--- config.mk ---
export PLATFORM = asap7
export DESIGN_NAME = minterm_sweeper
export DESIGN_NICKNAME = d
export VERILOG_FILES = /design/src/rtl/minterm_sweeper.sv
export SDC_FILE = /design/constraint.sdc
export NUM_CORES = 1
export LEC_CHECK = 0
export ABC_AREA = 1
export ABC_CLOCK_PERIOD_IN_PS = 247
export BUFFER_PORTS_ARGS = -buffer_cell BUFx2_ASAP7_75t_R
export CAP_MARGIN = 5
export CORE_AREA = 2 2 11 17.8
export CORNER = BC
export CTS_CLUSTER_SIZE = 20
export DETAILED_ROUTE_END_ITERATION = 10
export DIE_AREA = 0 0 13 19.8
export HOLD_SLACK_MARGIN = 15.0
export PLACE_DENSITY = 0.75
export SYNTH_ARGS = -nofsm -noshare
export SYNTH_HDL_FRONTEND = slang
export SYNTH_SLANG_ARGS = --single-unit
--- constraint.sdc ---
# times in ps, capacitances in fF
create_clock -name clk -period 247 [get_ports clk]
set_input_delay 37.05 -clock clk [delete_from_list [all_inputs] [get_ports clk]]
set_output_delay 37.05 -clock clk [all_outputs]
set_load 10 [all_outputs]
--- src/rtl/minterm_sweeper.sv ---
// -----------------------------------------------------------------------------
// minterm_sweeper
//   Drives a 4-input combinational function under test through all 16
//   minterms, in binary or Gray order. It samples f once per minterm, builds
//   the measured truth table and compares it with an expected table that is
//   captured when a sweep starts.
//
// Parameters
//   SETTLE : cycles each vector is held before f is sampled (1..15)
//   GRAY   : 0 = binary minterm order, 1 = Gray-code order
//
// Ports
//   clk, rst_n     : rising-edge clock, asynchronous active-low reset
//   start          : single-cycle sweep request, honoured only in IDLE
//   expect_tt[15:0]: expected truth table (bit m = f for minterm m)
//   f              : output of the function under test
//   a, b, c, d     : registered drive vector, a = MSB of the minterm
//   busy           : high while a sweep is running
//   done           : one-cycle pulse when a sweep completes
//   pass           : tt == captured expectation, valid from done until next start
//   tt[15:0]       : measured truth table, indexed by minterm value
//   mismatch_cnt   : number of mismatching minterms (0..16)
//   mismatch_idx   : lowest mismatching minterm, 0 when there is none
// -----------------------------------------------------------------------------
module minterm_sweeper #(
  parameter int SETTLE = 2,
  parameter int GRAY   = 0
) (
  input  logic        clk,
  input  logic        rst_n,
  input  logic        start,
  input  logic [15:0] expect_tt,
  input  logic        f,
  output logic        a,
  output logic        b,
  output logic        c,
  output logic        d,
  output logic        busy,
  output logic        done,
  output logic        pass,
  output logic [15:0] tt,
  output logic [4:0]  mismatch_cnt,
  output logic [3:0]  mismatch_idx
);

  typedef enum logic [1:0] {
    ST_IDLE = 2'd0,
    ST_RUN  = 2'd1,
    ST_DONE = 2'd2
  } state_e;

  // Value of the settle counter on the cycle whose closing edge samples f.
  localparam logic [3:0] SETTLE_LAST = 4'(SETTLE - 1);

  // Maps a step number onto the minterm driven during that step.
  function automatic logic [3:0] minterm_of(input logic [3:0] k);
    logic [3:0] m;
    if (GRAY != 0) begin
      m = k ^ {1'b0, k[3:1]};
    end else begin
      m = k;
    end
    return m;
  endfunction

  state_e      state_q, state_d;
  logic [3:0]  step_q, step_d;
  logic [3:0]  cnt_q, cnt_d;
  logic [3:0]  vec_q, vec_d;
  logic [15:0] exp_q, exp_d;
  logic [15:0] tt_q, tt_d;
  logic [4:0]  mcnt_q, mcnt_d;
  logic [3:0]  midx_q, midx_d;
  logic        busy_q, busy_d;
  logic        done_q, done_d;
  logic        pass_q, pass_d;
  logic [3:0]  cur_m_s;

  // State and datapath registers.
  always_ff @(posedge clk or negedge rst_n) begin
    if (!rst_n) begin
      state_q <= ST_IDLE;
      step_q  <= 4'd0;
      cnt_q   <= 4'd0;
      vec_q   <= 4'd0;
      exp_q   <= 16'd0;
      tt_q    <= 16'd0;
      mcnt_q  <= 5'd0;
      midx_q  <= 4'd0;
      busy_q  <= 1'b0;
      done_q  <= 1'b0;
      pass_q  <= 1'b0;
    end else begin
      state_q <= state_d;
      step_q  <= step_d;
      cnt_q   <= cnt_d;
      vec_q   <= vec_d;
      exp_q   <= exp_d;
      tt_q    <= tt_d;
      mcnt_q  <= mcnt_d;
      midx_q  <= midx_d;
      busy_q  <= busy_d;
      done_q  <= done_d;
      pass_q  <= pass_d;
    end
  end

  // Next-state and datapath update for the sweep sequencer.
  always_comb begin
    state_d = state_q;
    step_d  = step_q;
    cnt_d   = cnt_q;
    vec_d   = vec_q;
    exp_d   = exp_q;
    tt_d    = tt_q;
    mcnt_d  = mcnt_q;
    midx_d  = midx_q;
    busy_d  = busy_q;
    done_d  = 1'b0;
    pass_d  = pass_q;
    cur_m_s = minterm_of(step_q);

    case (state_q)
      ST_IDLE: begin
        if (start) begin
          state_d = ST_RUN;
          exp_d   = expect_tt;
          tt_d    = 16'd0;
          mcnt_d  = 5'd0;
          midx_d  = 4'd0;
          pass_d  = 1'b0;
          step_d  = 4'd0;
          cnt_d   = 4'd0;
          vec_d   = minterm_of(4'd0);
          busy_d  = 1'b1;
        end else begin
          state_d = ST_IDLE;
        end
      end

      ST_RUN: begin
        if (cnt_q == SETTLE_LAST) begin
          tt_d[cur_m_s] = f;
          if (f != exp_q[cur_m_s]) begin
            mcnt_d = mcnt_q + 5'd1;
            // Gray order can visit a higher minterm first, so keep the minimum
            // minterm value rather than the first one seen.
            if ((mcnt_q == 5'd0) || (cur_m_s < midx_q)) begin
              midx_d = cur_m_s;
            end else begin
              midx_d = midx_q;
            end
          end else begin
            mcnt_d = mcnt_q;
          end
          if (step_q == 4'd15) begin
            state_d = ST_DONE;
            done_d  = 1'b1;
            busy_d  = 1'b0;
            vec_d   = 4'd0;
            pass_d  = (tt_d == exp_q);
          end else begin
            step_d = step_q + 4'd1;
            cnt_d  = 4'd0;
            vec_d  = minterm_of(step_q + 4'd1);
          end
        end else begin
          cnt_d = cnt_q + 4'd1;
        end
      end

      ST_DONE: begin
        state_d = ST_IDLE;
      end

      default: begin
        state_d = ST_IDLE;
        busy_d  = 1'b0;
        vec_d   = 4'd0;
      end
    endcase
  end

  assign a            = vec_q[3];
  assign b            = vec_q[2];
  assign c            = vec_q[1];
  assign d            = vec_q[0];
  assign busy         = busy_q;
  assign done         = done_q;
  assign pass         = pass_q;
  assign tt           = tt_q;
  assign mismatch_cnt = mcnt_q;
  assign mismatch_idx = midx_q;

endmodule

==> results of run 1 <==
[kinds of logic (layout without fill, tap and decap cells)]
family,Yosys count,after routing,synth area share [%]
AND/OR/NAND/NOR,198,198,30.8
AO/OA/AOI/OAI,132,132,23.1
buffers and inverters,96,205,9.44
flip-flops,58,58,35.6
XOR/XNOR,3,3,0.779
adder cells (fa/ha/maj),1,1,0.212
other,1,58,0.0708
[timing repair]
item	4_1_cts	5_1_grt
setup endpoints to repair	0	10
hold endpoints to repair	31	4
resized for setup	0	1
hold buffers	33	2
setup buffers	0	2
[power breakdown]
group | leakage (nW) | internal [W] | switching (W) | total, W
logic | 29.7 | 0.000174 | 0.000325 | 0.000500
registers | 6.46 | 0.000302 | 0.0000368 | 0.000339
clock network | 1.79 | 0.000208 | 0.000138 | 0.000346
total | 37.9 | 0.000684 | 0.000500 | 0.00118
[worst min-delay path by stage]
stage                        startpoint         endpoint
after detailed placement          rst_n           tt[15]
after CTS                         rst_n  mismatch_idx[0]
final                             rst_n  mismatch_cnt[3]
after global routing      expect_tt[11]        exp_q[11]
after global placement            rst_n           tt[15]
after floorplan                   rst_n             busy
[Yosys cell counts (all sizes together)]
cell / count
AND2: 10
AND3: 14
AND5: 3
AO21: 42
AO22: 12
AO32: 8
AOI21: 30
AOI211: 1
BUF: 20
DFFASRHQN: 58
INV: 76
MAJ: 1
NAND2: 74
NAND3: 7
NOR2: 79
NOR3: 4
OA21: 10
OAI21: 29
OR2: 4
OR3: 3
TIEHI: 1
XOR2: 3
[flip-flops by register name, summed over array words and instances, names as in the netlist]
register      count
exp_q            16
tt               16
mismatch_cnt      5
cnt_q             4
cur_m_s           4
mismatch_idx      4
vec_q             4
state_q           2
busy              1
done              1
pass              1
[layer usage]
metal | vias to the layer above | wire (um)
M3 | 256 | 888
M2 | 2643 | 434
M5 | 0 | 76
M6 | 0 | 0
M1 | 1836 | -
M4 | 66 | 92
M7 | - | 0
[final cells by class]
class                           count  area [um^2]  share of cell area, %
Tap cell                          114         3.32                   4.35
Clock buffer                       14         1.97                   2.58
Clock inverter                      2        0.160                  0.210
Timing Repair Buffer              113         8.92                   11.7
Sequential cell                    58         22.0                   28.8
Inverter                           76         3.53                   4.62
Tie cell                           58         2.54                   3.32
Multi-Input combinational cell    334         33.9                   44.4
[worst min-delay path, stage by stage]
cell and delay [ps]:
BUFx2 10, BUFx2 11, BUFx2 13, BUFx6f 20
[through the flow]
step / total power [W] / hold WS (ps) / area (um^2)
3_5_place_dp: 0.000828 / 43.9 / 71.4
3_3_place_gp: 0.000823 / 44.0 / 71.4
5_1_grt: 0.00122 / 23.6 / 76.3
2_1_floorplan: 0.000747 / 20.1 / 64.3
6_report: 0.00118 / 23.3 / 76.3
4_1_cts: 0.00118 / 15.2 / 75.9
==> reports/results.tsv, run 1 <==
metric	value	unit
Post-Place Setup Slack	3.82	ps
Post-Syn Area	61.8	um^2
critical path's largest stage delay	49	ps
Setup Crit Path Kind	reg2reg	
Die Wd	13	um
Area growth, synth to finish	23.6	%
Cell Rows	57	
CP Depth	11	
PortBufs	51	
Startpoint Class	register	
Fmax achieved	4170	MHz
worst r2r src	cur_m_s[0]	
TNS Setup	0	ps
Max-slew headroom	71.8	%
wire length per cell	1.94	um
Worst setup endpoint	mismatch_idx[3]	
family with the most delay on the worst path	compound AO/OA/AOI/OAI gates	
Root Driver	BUFx4	
Synth top area share	35.6	%
post-layout net count	670	
Pre-antenna DRT Iters	4	
Pwr per Cell Area	15500	mW/mm^2
number of global-route vias before repair	4607	
DRC viols	0	
total clock sinks	58	
share of cells above drive strength 1	28.1	%
Reg2Reg Capture Point	mismatch_idx[3]	
DP Wirelength	1.20	mm
Worst-path clk slew	15	ps
TritonCTS clock tree	built	
Max Cap Violations	0	
Worst Skew	3.47	ps
Worst EP required	279	ps
Synth area leader	DFFASRHQNx1	
Worst EP arrival	271	ps
Core Region	137	um^2
launch point of the critical path	cur_m_s[0]	
GR peak layer	M3	
Antenna Cells	0	
synthesized flop and latch total	58	
largest cells by area after synthesis	DFFASRHQNx1 (36%), NAND2x1 (9.9%), NOR2x1 (9.8%)	
crit end category	register	
Worst Reg-to-Reg Cells	11	
Avg Cell Area, Syn	0.126	um^2
measured slew at the worst slew-check pin	90.4	ps
most frequent cells in the layout	BUFx2 (86), NAND2x1 (70), NOR2x1 (69), INVx1 (64)	
non-filler cells, final	769	
Netlist cell types	31	
number of DRC markers in iteration 0	139	
num ports	52	
Die Ht	19.8	um
Static Leak	37.9	nW
post-synthesis sequential area ratio	35.6	%
GP Congestion	0.598	
clock buffer count from CTS	9	
# setup viols final	0	
period utilization	97.1	%
Max clock buf depth	2	
post-route setup slack	7.21	ps
global-route wire length before repair	2.35	mm
GRT M4 Usage	1.83	%
placed insts	716	
final hold vios	0	
Post-Route WL	1.49	mm
Die ar.	257	um^2
routed vias/inst	6.24	
Tot GR Track Use	7.19	%
Buf/Inv on CP	3	
Layout Utilization	55.7	%
starting density of the core	45.1	%
Syn Inst Count	489	
Worst Path Max Fanout	9	
Worst VDD drop	0.00395	V
GR Util M2	12.2	%
max-slew violations	0	
Critical Path, Cell by Cell	BUFx6f, BUFx6f, NOR2x2, INVx1, AOI21x1, OAI21x1, NAND2x1, OAI21x1, AOI21x1, OAI21x1, NAND2x1	
YS warnings	1	
Worst R2R Setup Slack	7	ps
largest net degree at the start of global routing	44	
DRT antenna net count	0	
via count	4801	
slowest cell on the critical path	DFFASRHQNx1	
worst hold path type	in2async	
fill count	764	
worst-skew pair later-pin latency	47	ps
commonest non-fill, non-tap cell in the layout	BUFx2	
CP dominant cell by count	OAI21x1	
fin crit period	240	ps
gr ovfl total	0	
H-tree depth	3	
RSZ-0062 raised after global routing	false	
GR Layer Usage M3	17.7	%
status	completed	
Power figures use the tool's default switching activity.
==> run 2: changes to the inputs <==
--- a/config.mk
+++ b/config.mk
@@ -5,15 +5,14 @@
 export SDC_FILE = /design/constraint.sdc
 export NUM_CORES = 1
 export LEC_CHECK = 0
-export ABC_AREA = 1
 export ABC_CLOCK_PERIOD_IN_PS = 247
 export BUFFER_PORTS_ARGS = -buffer_cell BUFx2_ASAP7_75t_R
 export CAP_MARGIN = 5
-export CORE_AREA = 2 2 11 17.8
+export CORE_AREA = 2 2 10.4 16.7
 export CORNER = BC
 export CTS_CLUSTER_SIZE = 20
 export DETAILED_ROUTE_END_ITERATION = 10
-export DIE_AREA = 0 0 13 19.8
+export DIE_AREA = 0 0 12.4 18.7
 export HOLD_SLACK_MARGIN = 15.0
 export PLACE_DENSITY = 0.75
 export SYNTH_ARGS = -nofsm -noshare
==> reports/results.tsv, run 2 <==
metric	value	unit	change
Synth area leader	DFFASRHQNx1		
Tot GR Track Use	6.71	%	-0.48 points
share of cells above drive strength 1	34.7	%	+6.6 points
status	finished, violations left		
# setup viols final	2		+2
gr ovfl total	0		unchanged
Post-Syn Area	53.3	um^2	-14%
Worst VDD drop	0.00654	V	+66%
num ports	52		unchanged
Setup Crit Path Kind	reg2reg		
number of global-route vias before repair	4032		-12%
total clock sinks	58		unchanged
Hold WS	16.4	ps	-6.85 ps
fill count	706		-7.6%
Post-CTS Resized	0		unchanged
Max-slew headroom	71.9	%	+0.11 points
Synth top area share	41.3	%	+5.7 points
Fmax achieved	3900	MHz	-6.5%
Avg Cell Area, Syn	0.133	um^2	+5.4%
worst hold path type	in2async		
PortBufs	51		unchanged
period utilization	104	%	+6.7 points
largest cells by area after synthesis	DFFASRHQNx1 (41%), AO21x1 (9.2%), INVx1 (4.4%)		
global-route wire length before repair	2.01	mm	-14%
DP Wirelength	977	um	-19%
Die Ht	18.7	um	-5.6%
Worst EP arrival	288	ps	+17 ps
DRT antenna net count	0		unchanged
number of DRC markers in iteration 0	155		+12%
Static Leak	35.7	nW	-5.8%
crit end category	register		
max-slew violations	0		unchanged
Worst-path clk slew	15	ps	about the same
TNS Setup	-10.4	ps	-10.4 ps
YS warnings	1		unchanged
clock buffer count from CTS	9		unchanged
DR top layer	M6		
Post-Route WL	1.27	mm	-15%
largest net degree at the start of global routing	59		+34%
synthesized flop and latch total	58		unchanged
post-route setup slack	-9.39	ps	-16.6 ps
commonest non-fill, non-tap cell in the layout	BUFx2		
DRC viols	0		unchanged
GP Congestion	0.598		about the same
Die Wd	12.4	um	-4.6%
Die ar.	232	um^2	-9.9%
Worst Skew	3.05	ps	-0.416 ps
Antenna Cells	0		unchanged
Pwr per Cell Area	36900	mW/mm^2	+140%
Syn Inst Count	400		-18%
Max clock buf depth	2		unchanged
Worst Path Max Fanout	4		-5
Commonest cells post-synth	DFFASRHQNx1 (58), AO21x1 (56), INVx1 (53)		
TritonCTS clock tree	built		
DRT M2 WL	413	um	-4.8%
Worst EP required	279	ps	about the same
Cell Rows	53		-7.0%
H-tree depth	3		unchanged
most frequent cells in the layout	BUFx2 (75), DFFASRHQNx1 (58), TIEHIx1 (58), AO21x1 (56), INVx1 (53)		
RSZ-0062 raised after global routing	true		
Root Driver	BUFx4		
Netlist cell types	32		+3.2%
starting density of the core	44.8	%	-0.29 points
Area growth, synth to finish	26.6	%	
wire length per cell	1.92	um	-0.90%
post-layout net count	572		-15%
most common cell in the netlist	DFFASRHQNx1		
Startpoint Class	register		
measured slew at the worst slew-check pin	90.0	ps	-0.363 ps
routed vias/inst	6.71		+7.4%
ys flop type	DFFASRHQNx1		
Pre-antenna DRT Iters	4		unchanged
post-synthesis sequential area ratio	41.3	%	+5.7 points
Core Region	119	um^2	-13%
WL M4	103	um	+12%
ys async rst share	100	%	unchanged
failing checks	setup timing		
DR WL M3	658	um	-26%
fin crit period	256	ps	+16.6 ps
worst-skew pair later-pin latency	46	ps	about the same
final hold vios	0		unchanged
Max Cap Violations	0		unchanged
via count	4439		-7.5%
-- run 2: final timing paths --
kind,start,cells after the start,slack (ps),endpoint
max,cur_m_s[3],8,-9,pass
max reg2reg,cur_m_s[3],8,-9,pass
min,rst_n,3,16,tt[14]
min reg2reg,pass,1,42,pass
max in group asynchronous,rst_n,3,204,tt[1]
min in group clk,expect_tt[4],3,17,exp_q[4]
-- run 2: logic make-up after synthesis --
kind of cell / after synthesis / synth area share, %
other: 1 / 0.0821
AO/OA/AOI/OAI: 119 / 23.3
flip-flops: 58 / 41.3
buffers and inverters: 80 / 8.92
XOR/XNOR: 8 / 2.41
adder cells (fa/ha/maj): 1 / 0.246
AND/OR/NAND/NOR: 133 / 23.7
-- run 2: area by class of cell --
| type | instances | area (um^2) | share of cell area [%] |
|---|---|---|---|
| Inverter | 53 | 2.32 | 3.44 |
| Tie cell | 58 | 2.54 | 3.76 |
| Clock inverter | 1 | 0.0729 | 0.108 |
| Multi-Input combinational cell | 261 | 26.5 | 39.3 |
| Tap cell | 106 | 3.09 | 4.58 |
| Clock buffer | 14 | 1.79 | 2.66 |
| Timing Repair Buffer | 111 | 9.14 | 13.6 |
| Sequential cell | 58 | 22.0 | 32.6 |
-- run 2: critical path, cell delays in order (launching register included) --
cell         delay (ps)
DFFASRHQNx1          49
BUFx3                20
OR2x2                21
OR4x1                30
OA211x2              28
OR4x1                26
OR5x1                28
OR5x1                29
OAI22x1              11
-- run 2: metrics by stage --
step	util (%)	power [W]	area, um^2	instances	setup slack, ps
6_report	56.7	0.00249	67.4	662	-9.39
5_1_grt	56.7	0.00256	67.4	662	-13.0
4_1_cts	56.7	0.00249	67.4	662	-5.95
3_5_place_dp	53.4	0.00216	63.6	621	-2.31
3_3_place_gp	53.4	0.00215	63.6	621	-2.06
2_1_floorplan	-	0.00190	55.8	457	1.65
-- run 2: power breakdown --
part	leakage [nW]	total (W)	internal [W]	switching, W
combinational	27.8	0.00154	0.000671	0.000873
clock	1.49	0.000305	0.000179	0.000126
sequential	6.40	0.000642	0.000522	0.000121
-- run 2: timing repair --
action | 4_1_cts | 5_1_grt
endpoints found under the hold margin | 74 | 0
pin swaps | 0 | 3
gates cloned | 1 | 0
endpoints found under the setup margin | 7 | 10
setup buffers | 2 | 0
hold buffers | 23 | 0
-- run 2: metal layers --
layer	track usage [%]	vias to the layer above
M7	0	-
M6	0	0
M5	3.77	2
M4	1.82	67
M3	14.4	287
M2	12.7	2437
M1	-	1646
==> run 3: changes to the inputs <==
--- a/config.mk
+++ b/config.mk
@@ -5,7 +5,7 @@
 export SDC_FILE = /design/constraint.sdc
 export NUM_CORES = 1
 export LEC_CHECK = 0
-export ABC_CLOCK_PERIOD_IN_PS = 247
+export ABC_CLOCK_PERIOD_IN_PS = 227
 export BUFFER_PORTS_ARGS = -buffer_cell BUFx2_ASAP7_75t_R
 export CAP_MARGIN = 5
 export CORE_AREA = 2 2 10.4 16.7
@@ -14,7 +14,7 @@
 export DETAILED_ROUTE_END_ITERATION = 10
 export DIE_AREA = 0 0 12.4 18.7
 export HOLD_SLACK_MARGIN = 15.0
-export PLACE_DENSITY = 0.75
+export PLACE_DENSITY = 0.77
 export SYNTH_ARGS = -nofsm -noshare
 export SYNTH_HDL_FRONTEND = slang
 export SYNTH_SLANG_ARGS = --single-unit
==> constraint.sdc (replaced) <==
# times in ps, capacitances in fF
create_clock -name clk -period 227 [get_ports clk]
set_input_delay 34.05 -clock clk [delete_from_list [all_inputs] [get_ports clk]]
set_output_delay 34.05 -clock clk [all_outputs]
set_load 10 [all_outputs]
==> reports/results.tsv, run 3 (same netlist as run 2, synthesis figures left out) <==
metric	value	unit	change
starting density of the core	44.8	%	unchanged
worst hold path type	in2async		
TritonCTS clock tree	built		
wire length per cell	1.93	um	+0.46%
non-filler cells, final	702		+6.0%
RSZ-0062 raised after global routing	true		
Max clock buf depth	2		unchanged
post-place instance area	66.1	um^2	+4.0%
Static Leak	40.2	nW	+12%
Core Region	119	um^2	unchanged
Die Ht	18.7	um	unchanged
Worst VDD drop	0.00805	V	+23%
critical path's largest stage delay	46	ps	-2 ps
H-tree depth	3		unchanged
DR WL M3	780	um	+19%
crit end category	register		
# setup viols final	10		+8
total clock sinks	58		unchanged
Worst-path clk slew	15	ps	about the same
failing checks	setup timing		
Area growth, synth to finish	34.4	%	
share of cells above drive strength 1	40.1	%	+5.4 points
routed vias/inst	6.41		-4.4%
most frequent cells in the layout	BUFx2 (80), DFFASRHQNx1 (58), TIEHIx1 (58), BUFx3 (57), AO21x1 (56)		
final hold vios	0		unchanged
Die ar.	232	um^2	unchanged
WL M4	108	um	+4.9%
PortBufs	51		unchanged
Setup Crit Path Kind	reg2reg		
Fmax achieved	4000	MHz	+2.5%
Root Driver	BUFx4		
Pwr per Cell Area	40700	mW/mm^2	+10%
Startpoint Class	register		
Cell Rows	53		unchanged
flip-flop and latch area	22.0	um^2	unchanged
number of global-route vias before repair	4224		+4.8%
placed insts	646		+4.0%
period utilization	110	%	+6.4 points
family with the most delay on the worst path	simple AND/OR/NAND/NOR gates		
commonest non-fill, non-tap cell in the layout	BUFx2		
clock buffer count from CTS	9		unchanged
Critical Path, Cell by Cell	BUFx6f, OR2x2, OR4x1, OA211x2, OR4x1, OR5x1, OR5x1, OAI22x1		
Tot GR Track Use	7.11	%	+0.40 points
post-route setup slack	-23.0	ps	-13.7 ps
Buf/Inv on CP	1		unchanged
total power	0.00291	W	+17%
Max-slew headroom	74.1	%	+2.2 points
DRC viols	0		unchanged
max-slew violations	0		unchanged
DP Wirelength	1.06	mm	+8.9%
post-layout instance area	71.6	um^2	+6.1%
Worst EP required	258	ps	-21 ps
fin crit period	250	ps	-6.34 ps
Die Wd	12.4	um	unchanged
measured slew at the worst slew-check pin	82.9	ps	-7.14 ps
DRT M2 WL	391	um	-5.3%
slowest cell on the critical path	DFFASRHQNx1		
via count	4501		+1.4%
worst-skew pair later-pin latency	46	ps	about the same
Worst Skew	2.82	ps	-0.232 ps
number of DRC markers in iteration 0	91		-41%
GP Congestion	0.582		-2.6%
TNS Setup	-188	ps	-178 ps
gr ovfl total	0		unchanged
global-route wire length before repair	2.11	mm	+4.8%
post-layout net count	611		+6.8%
Multi-input gate area	26.7	um^2	+0.72%
Post-Route WL	1.36	mm	+6.5%
Pre-antenna DRT Iters	4		unchanged
fill count	612		-13%
status	finished, violations left		
DRT antenna net count	0		unchanged
largest net degree at the start of global routing	34		-42%
Max Cap Violations	0		unchanged
Antenna Cells	0		unchanged
num ports	52		unchanged
Worst EP arrival	281	ps	-8 ps
Worst Path Max Fanout	9		+5
[run 3: cell types whose count changed in the layout (fill, tap and decap cells not counted), sizes merged]
cell / before / now
BUF: 125 / 166
INV: 54 / 53
[run 3: worst register-to-register path: stages, from the launching register on]
cell and delay (ps):
DFFASRHQNx1 46, BUFx6f 20, OR2x2 23, OR4x1 29, OA211x2 27, OR4x1 26, OR5x1 26, OR5x1 29
OAI22x1 12
[run 3: metal layers]
layer,up-vias,part of all wire (%),global-route usage [%]
M7,-,0,0
M6,0,0,0
M5,0,5.5,3.29
M4,54,8.0,1.88
M3,290,58,16.8
M2,2432,29,12.2
M1,1725,-,-
[run 3: per-stage QoR]
step | hold slack, ps | util (%) | setup WS [ps]
after floorplan | 17.1 | - | -18.2
after global placement | 41.1 | 55.6 | -16.1
after detailed placement | 42.1 | 55.6 | -18.8
after CTS | 22.2 | 59.2 | -19.8
after global routing | 20.7 | 60.1 | -27.8
final | 20.8 | 60.1 | -23.0
[run 3: final timing paths]
path	slack [ps]	cells past startpoint	from	endpoint
min reg2reg	42	1	pass	pass
min in group clk	23	4	expect_tt[15]	exp_q[15]
max in group asynchronous	169	4	rst_n	mismatch_idx[0]
min	21	4	rst_n	tt[6]
max	-23	8	cur_m_s[0]	pass
max reg2reg	-23	8	cur_m_s[0]	pass
[run 3: where the power goes]
part	leakage, nW	switching, W	internal [W]
Clock	1.69	0.000136	0.000223
Sequential	6.40	0.000116	0.000567
Combinational	32.1	0.00102	0.000853
[run 3: repair_timing]
| item | CTS | global route |
|---|---|---|
| setup endpoints to repair | 13 | 13 |
| setup buffers | 3 | 10 |
| gates resized for setup | 0 | 8 |
| hold buffers | 27 | 0 |
| pin swaps | 0 | 6 |
| endpoints found under the hold margin | 42 | 0 |
[run 3: layout make-up]
| type | count | share of cell area [%] |
|---|---|---|
| Multi-Input combinational cell | 261 | 37.3 |
| Sequential cell | 58 | 30.7 |
| Timing Repair Buffer | 150 | 18.0 |
| Tap cell | 106 | 4.32 |
| Tie cell | 58 | 3.55 |
| Inverter | 53 | 3.30 |
| Clock buffer | 16 | 2.87 |
